**src/rtl/alu_result_stage.sv**
```systemverilog
// alu_result_stage: derives Z/N/C/V for each ALU result and queues result+flags toward writeback,
// with a sticky overflow flag and a wrapping accepted-result counter.
module alu_result_stage #(
    parameter int DEPTH = 2,
    parameter int CNT_W = 16
) (
    input  logic             clk,
    input  logic             rst_n,
    input  logic             in_valid,
    output logic             in_ready,
    input  logic [7:0]       in_sum,
    input  logic             in_cout,
    input  logic [2:0]       in_op,
    input  logic             in_a_msb,
    input  logic             in_b_msb,
    output logic             out_valid,
    input  logic             out_ready,
    output logic [7:0]       out_data,
    output logic [3:0]       out_flags,
    input  logic             clr_sticky,
    output logic             sticky_v,
    output logic [CNT_W-1:0] res_cnt
);
    localparam int AW = $clog2(DEPTH);

    logic [7:0]    mem_data  [DEPTH];
    logic [3:0]    mem_flags [DEPTH];
    logic [AW-1:0] wr_ptr, rd_ptr;
    logic [AW:0]   count;
    logic [7:0]    last_data;
    logic [3:0]    last_flags;
    logic          push, pop, flag_z, flag_n, flag_c, flag_v;
    logic [3:0]    flags;

    always_comb begin
        flag_z = in_sum == 8'd0;
        flag_n = in_sum[7];
        flag_c = (in_op <= 3'd2) & in_cout;
        // signed overflow depends on which operand is the minuend
        flag_v = in_op == 3'd0 ? (in_a_msb == in_b_msb) && (in_sum[7] != in_a_msb) :
                 in_op == 3'd1 ? (in_a_msb != in_b_msb) && (in_sum[7] != in_a_msb) :
                 in_op == 3'd2 ? (in_a_msb != in_b_msb) && (in_sum[7] != in_b_msb) : 1'b0;
        flags  = {flag_z, flag_n, flag_c, flag_v};
    end

    assign in_ready  = count < (AW+1)'(DEPTH);
    assign out_valid = count != '0;
    assign push      = in_valid & in_ready;
    assign pop       = out_valid & out_ready;
    // when empty the outputs show the most recently popped entry
    assign out_data  = out_valid ? mem_data[rd_ptr]  : last_data;
    assign out_flags = out_valid ? mem_flags[rd_ptr] : last_flags;

    always_ff @(posedge clk or negedge rst_n) begin
        if (!rst_n) begin
            for (int i = 0; i < DEPTH; i++) begin
                mem_data[i]  <= '0;
                mem_flags[i] <= '0;
            end
            wr_ptr     <= '0;
            rd_ptr     <= '0;
            count      <= '0;
            last_data  <= '0;
            last_flags <= '0;
            sticky_v   <= 1'b0;
            res_cnt    <= '0;
        end else begin
            if (push) begin
                mem_data[wr_ptr]  <= in_sum;
                mem_flags[wr_ptr] <= flags;
                wr_ptr            <= wr_ptr + AW'(1);
                res_cnt           <= res_cnt + CNT_W'(1);
            end
            if (pop) begin
                last_data  <= mem_data[rd_ptr];
                last_flags <= mem_flags[rd_ptr];
                rd_ptr     <= rd_ptr + AW'(1);
            end
            count <= count + (AW+1)'(push) - (AW+1)'(pop);
            sticky_v <= (push && flag_v) ? 1'b1 : clr_sticky ? 1'b0 : sticky_v;
        end
    end
endmodule

```
**config.mk**
```make
export PLATFORM = asap7
export DESIGN_NAME = alu_result_stage
export DESIGN_NICKNAME = d
export VERILOG_FILES = /design/src/rtl/alu_result_stage.sv
export SDC_FILE = /design/constraint.sdc
export NUM_CORES = 1
export LEC_CHECK = 0
export ABC_CLOCK_PERIOD_IN_PS = 557
export BUFFER_PORTS_ARGS = -buffer_cell BUFx2_ASAP7_75t_R
export CORE_MARGIN = 1.5
export CORE_UTILIZATION = 50
export CORNER = BC
export CTS_BUF_LIST = BUFx4_ASAP7_75t_R
export CTS_CLUSTER_SIZE = 16
export DETAILED_ROUTE_END_ITERATION = 8
export PLACE_DENSITY = 0.72
export SYNTH_ARGS = -nofsm -noshare
export SYNTH_HDL_FRONTEND = slang
export SYNTH_SLANG_ARGS = --single-unit
```
**constraint.sdc**
```tcl
# times in ps, capacitances in fF
create_clock -name clk -period 557 [get_ports clk]
set_clock_uncertainty 15 [all_clocks]
set_input_delay 0 -clock clk [delete_from_list [all_inputs] [get_ports clk]]
set_output_delay 0 -clock clk [all_outputs]
set_load 3 [all_outputs]
```
### Word level (Yosys, flattened, before mapping)

Cells that the tools add are included.

| cells by class | value |
|---|---|
| $add $sub $neg | 5 |
| magnitude comparators | 5 |
| equal/unequal tests | 6 |
| muxes and demuxes | 19 |
| bitwise operators | 5 |
| reduce and logical (&&, ||, !) cells | 9 |

Operator list:

| cell | number |
|---|---|
| $mux 8 | 5 |
| $mux 4 | 5 |
| $add 16x1->16 const B | 1 |
| $bwmux 16 | 1 |
| $bwmux 8 | 1 |
| $demux 8 s1 | 1 |
| $logic_not 8->1 | 1 |
| $logic_and 1x1->1 | 5 |
| $mux 1 | 5 |
| $demux 4 s1 | 1 |
| $ge 2x2->1 const B | 2 |
| $not 1->2 | 2 |
| $reduce_bool 2->1 | 2 |
| $and 1x1->1 | 3 |
| $eq 3x1->1 const B | 1 |
| $eq 3x2->1 const B | 1 |
| $le 3x2->1 const B | 1 |
| $logic_not 3->1 | 1 |
| $ne 1x1->1 | 3 |
| $add 1x1->1 const B | 2 |
| $add 2x1->2 | 1 |
| $lt 2x1->1 const B | 1 |
| $lt 2x2->1 const B | 1 |
| $sub 2x1->2 | 1 |
| $eq 1x1->1 | 1 |

| word-level totals | value |
|---|---|
| flip-flop bits (word level) | 57 |
| bits of input ports | 19 |
| output and inout port bits | 31 |

### Logic depth before layout (Yosys ltp)

Gate-level depths: netlist of the first run.

| depth | value |
|---|---|
| depth in word-level cells | 7 |
| gate-level depth with buffers | 6 |
| gate-level depth less buffers | 4 |

### Least setup slack after synthesis of the first run

Ideal clock, no wire load.

| timing path | value |
|---|---|
| kind | flip-flop to flip-flop |
| start | register count[1] |
| end | register rd_ptr |
| setup time | 14.7 ps |
| arrival time | 178.3 ps |
| setup slack | 349.1 ps |
| cell stages (with the launch flop) | 5 |
| buffers on the path | 1 |
| clock period less this slack | 207.9 ps |
| cell sequence | DFFASRHQNx1 NAND2x1 NAND2x1 BUFx3 XOR2x2 |

| on the way | value |
|---|---|
| longest elaborated chain between the ends | 2 |

Ends and longest elaborated chain:

| what | RTL line | source |
|---|---|---|
| start: declaration | 29 | `logic [AW:0] count;` |
| start signal: assignment | 79 | `count <= count + (AW+1)'(push) - (AW+1)'(pop);` |
| $reduce_bool 2->1 | 47 | `assign out_valid = count != '0;` |
| $and 1x1->1 | 49 | `assign pop = out_valid & out_ready;` |
| end signal: assignment | 77 | `rd_ptr <= rd_ptr + AW'(1);` |
| end: declaration | 28 | `logic [AW-1:0] wr_ptr, rd_ptr;` |

No other way between the ends.
A chain may end at the register's enable or synchronous reset.

### Worst setup path after layout of the first run

| timing path | value |
|---|---|
| start | register count[1] |
| end | register count[0] |

| on the way | value |
|---|---|
| longest elaborated chain between the ends | 4 |
| elaborated cells between the ends (all ways) | 6 |
| those cells by class | add/sub: 2; order compare: 1; bitwise: 2; reduce/logical: 1 |

Ends and longest elaborated chain:

| what | RTL line | source |
|---|---|---|
| $lt 2x2->1 | 46 | `assign in_ready = count < (AW+1)'(DEPTH);` |
| $and 1x1->1 | 48 | `assign push = in_valid & in_ready;` |
| $add 2x1->2 | 79 |  |
| $sub 2x1->2 (*) | 79 |  |

Mark *: on every way between the ends. The rest lies on a longest branch, timed or not.

==> results.py, run 1 <==
metrics = {
    "outcome": {
        "status": "finished, final reports clean",
    },
    "place": {
        "io_buffers": 49,
        "dpl.hpwl_um": 532,
        "place.gp.congestion": 0.531,
        "dpl_cell_area_um2": 48.1,
    },
    "worst_setup_path": {
        "worstPathRequired_ps": 575,
        "crit_arrival_ps": 325,
        "cpMostUsedCell": "NAND2x1",
        "endpoint_kind": "register",
        "critPathSlowestCell": "NAND2x1",
        "critical_path_class": "reg2reg",
        "crit_path_start_kind": "register",
        "crit_chain": "NAND2x1, NAND2x1, XNOR2x2, AO21x1",
        "slowest_delay_ps": 96,
        "reg2reg_depth": 4,
        "path_max_fanout": 25,
    },
    "min_path": {
        "holdPathStages": 6,
        "hp-class": "in2reg",
    },
    "grt": {
        "use_m4_pct": 1.94,
        "grt_max_degree": 55,
        "use_m2_pct": 14.8,
        "grt_pass1_vias": 2830,
        "grt_pass1_wl_um": 1330,
        "grt_busiest_layer": "M2",
        "grt_util_all_layers_pct": 6.81,
        "grt.overflow.total": 0,
        "global_route.usage.m3_pct": 14.0,
    },
    "sta": {
        "hold_viol_final": 0,
        "slew_headroom_pct": 42.4,
        "period_minus_slack_ps": 307,
        "setup_violations": 0,
        "worst_slew_pin_slew_ps": 184,
        "final_max_slew_viol_count": 0,
        "min_period_over_period_pct": 55.2,
        "rsz0062_at_grt": "no",
        "clock.fmax_mhz": 3260,
        "timing.setup.tns_ps": 0,
    },
    "clock_tree": {
        "cts_tree": "built",
        "cts.reportedPaths.clkPinSlew_ps": 23,
        "cts_buffers": 5,
        "cts.sinks": 54,
        "htreeDepth": 2,
        "worstSkewPairLatency_ps": 44,
        "cts_root_buf": "BUFx4",
        "clock_path_buffers": 2,
        "cts_resized": 0,
    },
    "layout": {
        "finalInstanceArea_um2": 53.5,
        "antenna_cells": 0,
        "drive_gt1_share_pct": 40.4,
        "syn2layout_area_growth_pct": 29.4,
        "final_common_cell": "BUFx2",
        "num-fill-cells": 468,
        "final_cell_mix": "113 x BUFx2, 54 x DFFASRHQNx1, 54 x TIEHIx1",
        "nNetsFinal": 461,
    },
    "logic_synthesis": {
        "syn_area_per_cell_um2": 0.146,
        "synth_seq_cells": 54,
        "ys.flop_type": "DFFASRHQNx1",
        "mappedNetlistArea_um2": 41.3,
        "yosysUniqueCellTypes": 26,
        "netlist_instances": 283,
        "yosysWarningCount": 1,
        "synth_seq_area_share_pct": 49.5,
        "async_flop_share_pct": 100,
    },
    "routing": {
        "wl_per_cell_um": 1.57,
        "drt_wl_total_um": 799,
        "viasPerCell": 5.91,
        "first_iter_violations": 99,
        "drc": 0,
        "dr.pass1.iters": 2,
        "vias": 3008,
        "ant_nets": 0,
    },
    "floorplanning": {
        "fp.dieArea_um2": 146,
        "die_h_um": 12.1,
        "rows": 33,
        "die_x_um": 12.1,
        "initial_utilization_pct": 51.1,
        "core_um2": 80.8,
        "ios": 50,
    },
    "flow_run": {
        "maxCapViolCount": 0,
    },
    "power": {
        "peakVddDrop_v": 0.00430,
        "power.density_mw_per_mm2": 14200,
        "leakagePower_nw": 25.4,
    },
}
==> repair_timing <==
action | 4_1_cts | 5_1_grt
hold endpoints to repair | 82 | 0
hold buffers | 64 | 0
setup buffers | 0 | 0
setup endpoints to repair | 0 | 0
==> final timing paths <==
check                                             start                  endpoint  slack, ps
max in group asynchronous                         rst_n  mem_flags[3]$_DFFE_PN0P_        484
min in group asynchronous                         rst_n  last_data[3]$_DFFE_PN0P_          3
worst min register to register  res_cnt[15]$_DFFE_PN0P_   res_cnt[15]$_DFFE_PN0P_         27
worst min-delay path                          in_sum[4]   mem_data[4]$_DFFE_PN0P_          1
worst max register to register       count[1]$_DFF_PN0_        count[0]$_DFF_PN0_        250
worst max-delay path                 count[1]$_DFF_PN0_        count[0]$_DFF_PN0_        250
==> cells by family (layout without fill, tap and decap cells) <==
group	Yosys count	count (layout)	share of synthesized area, %
other	1	54	0.106
DFF	54	54	49.5
and+or+nand+nor	89	89	19.7
buffers and inverters	52	159	6.60
xor gates and xnor gates	18	18	7.20
AOI/OAI and AO/OA	69	69	16.9
==> metrics by stage <==
step	hold slack, ps	worst slack, ps	power [W]	util [%]	std cells
finish	1.05	250	0.000758	66.1	509
global route	0.217	238	0.000788	66.1	509
CTS	0.364	250	0.000760	66.1	509
detailed placement	2.43	252	0.000661	59.5	437
global placement	2.09	257	0.000657	59.5	437
floorplan	-31.9	349	0.000585	-	336
==> cell usage after synthesis, drive strengths merged, types with 2 or more instances <==
master / count / area [um^2]
OA211: 2 / 0.233
OR5: 4 / 0.467
AO21: 33 / 2.89
NAND2: 25 / 2.19
OA21: 24 / 2.45
XOR2: 2 / 0.321
XNOR2: 16 / 2.65
NOR2: 25 / 2.19
DFFASRHQN: 54 / 20.5
OR4: 7 / 0.729
OA31: 2 / 0.437
OR2: 2 / 0.175
AND3: 3 / 0.262
AND2: 14 / 1.22
INV: 38 / 1.66
AOI21: 5 / 0.583
OAI21: 2 / 0.233
OR3: 8 / 0.744
BUF: 14 / 1.06
==> sequential cells by signal (all words and copies together), names as in the netlist <==
register / flops
rd_ptr: 1
res_cnt: 16
wr_ptr: 1
mem_flags: 8
last_data: 7
mem_data: 14
last_flags: 4
sticky_v: 1
count: 2
==> layer usage <==
| metal | share of wire, % | routed length [um] |
|---|---|---|
| M2 | 37 | 295 |
| M3 | 52 | 412 |
| M4 | 7.4 | 59 |
| M5 | 4.0 | 32 |
| M6 | 0 | 0 |
| M7 | 0 | 0 |
==> critical path, delay by kind of cell, from the launching register on <==
kind             cells  cell delay [ps]
flip-flops           1               59
AO/OA/AOI/OAI        1               14
XOR/XNOR             1               35
AND/OR/NAND/NOR      2              172
==> cell type report <==
| class | count | area (um^2) | share of cell area (%) |
|---|---|---|---|
| clock buffer | 5 | 0.510 | 0.955 |
| tap | 66 | 1.92 | 3.60 |
| clock inverter | 3 | 0.204 | 0.382 |
| sequential | 54 | 20.5 | 38.3 |
| tie | 54 | 2.36 | 4.42 |
| multi-input combinational | 176 | 18.1 | 33.8 |
| timing repair buffer | 113 | 8.24 | 15.4 |
| inverter | 38 | 1.66 | 3.11 |
==> report_power, final <==
| part | leakage, nW | switching [W] | internal [W] |
|---|---|---|---|
| clock network | 0.511 | 0.0000472 | 0.0000241 |
| logic | 18.7 | 0.000195 | 0.000219 |
| registers | 6.11 | 0.0000594 | 0.000214 |
| total | 25.4 | 0.000301 | 0.000457 |
Note: power is estimated with default switching activity, not from simulation.
==> run 2: changes to the inputs <==
--- a/config.mk
+++ b/config.mk
@@ -5,7 +5,7 @@
 export SDC_FILE = /design/constraint.sdc
 export NUM_CORES = 1
 export LEC_CHECK = 0
-export ABC_CLOCK_PERIOD_IN_PS = 557
+export ABC_CLOCK_PERIOD_IN_PS = 290
 export BUFFER_PORTS_ARGS = -buffer_cell BUFx2_ASAP7_75t_R
 export CORE_MARGIN = 1.5
 export CORE_UTILIZATION = 50
==> constraint.sdc (replaced) <==
# times in ps, capacitances in fF
create_clock -name clk -period 290 [get_ports clk]
set_clock_uncertainty 15 [all_clocks]
set_input_delay 0 -clock clk [delete_from_list [all_inputs] [get_ports clk]]
set_output_delay 0 -clock clk [all_outputs]
set_load 3 [all_outputs]
==> results.py, run 2 (synthesized netlist as in run 1, its figures left out) <==
metrics = {
    "outcome": {
        "status": "finished, final reports clean",
    },
    "grt": {
        "grt_util_all_layers_pct": 6.46,
        "grt_max_degree": 55,
        "grt.overflow.total": 0,
        "grt_pass1_vias": 2782,
        "grt_pass1_wl_um": 1290,
    },
    "routing": {
        "wl_per_cell_um": 1.49,
        "m4WireLength_um": 57,
        "first_iter_violations": 93,
        "dr.pass1.iters": 3,
        "top_layer": "M5",
        "dr_wl_m3_um": 376,
        "drt_wl_total_um": 756,
        "vias": 2929,
        "drc": 0,
        "ant_nets": 0,
        "viasPerCell": 5.75,
        "drt-m2-wl_um": 294,
    },
    "place": {
        "io_buffers": 49,
        "dpl.hpwl_um": 525,
        "place.gp.congestion": 0.507,
        "dpl.cell_count": 442,
    },
    "layout": {
        "final-seq-area_um2": 20.5,
        "antenna_cells": 0,
        "final_common_cell": "BUFx2",
        "syn2layout_area_growth_pct": 29.5,
        "nNetsFinal": 462,
        "largest_reg_flops": 16,
        "drive_gt1_share_pct": 40.4,
        "reg_top3": "res_cnt: 16 flops, mem_data: 14 flops, mem_flags: 8 flops",
        "top_register": "res_cnt",
        "num-fill-cells": 463,
        "finalNonFillerCells": 509,
        "multi_input_area_um2": 18.1,
        "final_cell_mix": "109 x BUFx2, 54 x DFFASRHQNx1, 54 x TIEHIx1",
    },
    "clock_tree": {
        "htreeDepth": 2,
        "cts_resized": 0,
        "cts_root_buf": "BUFx4",
        "cts_tree": "built",
        "clock_path_buffers": 2,
        "cts_buffers": 5,
        "worstSkewPairLatency_ps": 44,
        "cts.reportedPaths.clkPinSlew_ps": 21,
        "cts_setup_buffers": 0,
        "cts.sinks": 54,
    },
    "min_path": {
        "holdPathEnd": "sticky_v$_DFFE_PN0P_",
        "holdPathStages": 5,
        "min_from": "in_b_msb",
        "hp-class": "in2reg",
    },
    "power": {
        "leakagePower_nw": 25.5,
        "peakVddDrop_v": 0.00690,
        "power.density_mw_per_mm2": 27000,
    },
    "sta": {
        "rsz0062_at_grt": "no",
        "slew_headroom_pct": 44.4,
        "period_minus_slack_ps": 234,
        "clock.fmax_mhz": 4270,
        "final_max_slew_viol_count": 0,
        "setup_violations": 0,
        "min_period_over_period_pct": 80.8,
        "timing.setup.tns_ps": 0,
        "worst_slew_pin_slew_ps": 178,
        "hold_viol_final": 0,
    },
    "worst_setup_path": {
        "r2r_start": "count[1]$_DFF_PN0_",
        "critical_path_class": "reg2reg",
        "path_max_fanout": 12,
        "endpoint_kind": "register",
        "reg2reg_depth": 7,
        "crit_arrival_ps": 252,
        "r2r-end": "mem_flags[0]$_DFFE_PN0P_",
        "worst-r2r-setup-slack_ps": 56,
        "crit_path_start_kind": "register",
        "worstPathRequired_ps": 307,
    },
    "floorplanning": {
        "ios": 50,
        "core_um2": 80.8,
        "initial_utilization_pct": 51.1,
        "fp.dieArea_um2": 146,
        "rows": 33,
        "die_x_um": 12.1,
        "die_h_um": 12.1,
    },
    "flow_run": {
        "maxCapViolCount": 0,
    },
}
[run 2: cell type report]
type	instances	share of cell area (%)
tap	66	3.60
tie	54	4.41
sequential	54	38.3
multi-input combinational	176	33.8
clock inverter	2	0.218
timing repair buffer	114	15.7
clock buffer	5	0.954
inverter	38	3.11
[run 2: repair_timing]
item,CTS,global route
hold endpoints to repair,94,0
hold buffers,60,0
endpoints found under the setup margin,0,0
[run 2: critical path, cell delays in order (launching register included)]
cell         delay [ps]
DFFASRHQNx1          58
NAND2x1              49
NOR2x1               19
BUFx3                24
AOI21x1              10
BUFx2                14
OA31x2               20
BUFx2                13
[run 2: power breakdown]
group          internal (W)  switching (W)
Combinational      0.000420       0.000396
Clock             0.0000442      0.0000851
Sequential         0.000411      0.0000910
[run 2: metrics by stage]
step | utilization, % | total power (W) | area, um^2 | setup slack [ps] | hold slack (ps)
floorplan | - | 0.00112 | 43.6 | 82.1 | -31.9
global placement | 60.0 | 0.00126 | 48.5 | 73.3 | 2.35
detailed placement | 60.0 | 0.00127 | 48.5 | 70.1 | 2.47
CTS | 66.2 | 0.00145 | 53.5 | 58.4 | 1.24
global route | 66.2 | 0.00150 | 53.5 | 46.2 | 2.28
finish | 66.2 | 0.00145 | 53.5 | 55.7 | 1.77
[run 2: worst max-delay path by stage]
| stage | end | cells after the start | start |
|---|---|---|---|
| detailed placement | res_cnt[9]$_DFFE_PN0P_ | 4 | count[1]$_DFF_PN0_ |
| global route | mem_flags[0]$_DFFE_PN0P_ | 7 | count[1]$_DFF_PN0_ |
| finish | mem_flags[0]$_DFFE_PN0P_ | 7 | count[1]$_DFF_PN0_ |
| CTS | mem_flags[0]$_DFFE_PN0P_ | 7 | count[1]$_DFF_PN0_ |
| global placement | res_cnt[9]$_DFFE_PN0P_ | 4 | count[1]$_DFF_PN0_ |
| floorplan | rd_ptr$_DFFE_PN0P_ | 4 | count[1]$_DFF_PN0_ |
[run 2: per-layer routing]
metal  global-route usage, %  vias to the layer above
M6                         0                        0
M2                      14.5                     1581
M3                      13.3                      149
M7                         0                        -
M5                      1.94                        0
M1                         -                     1166
M4                      1.67                       33
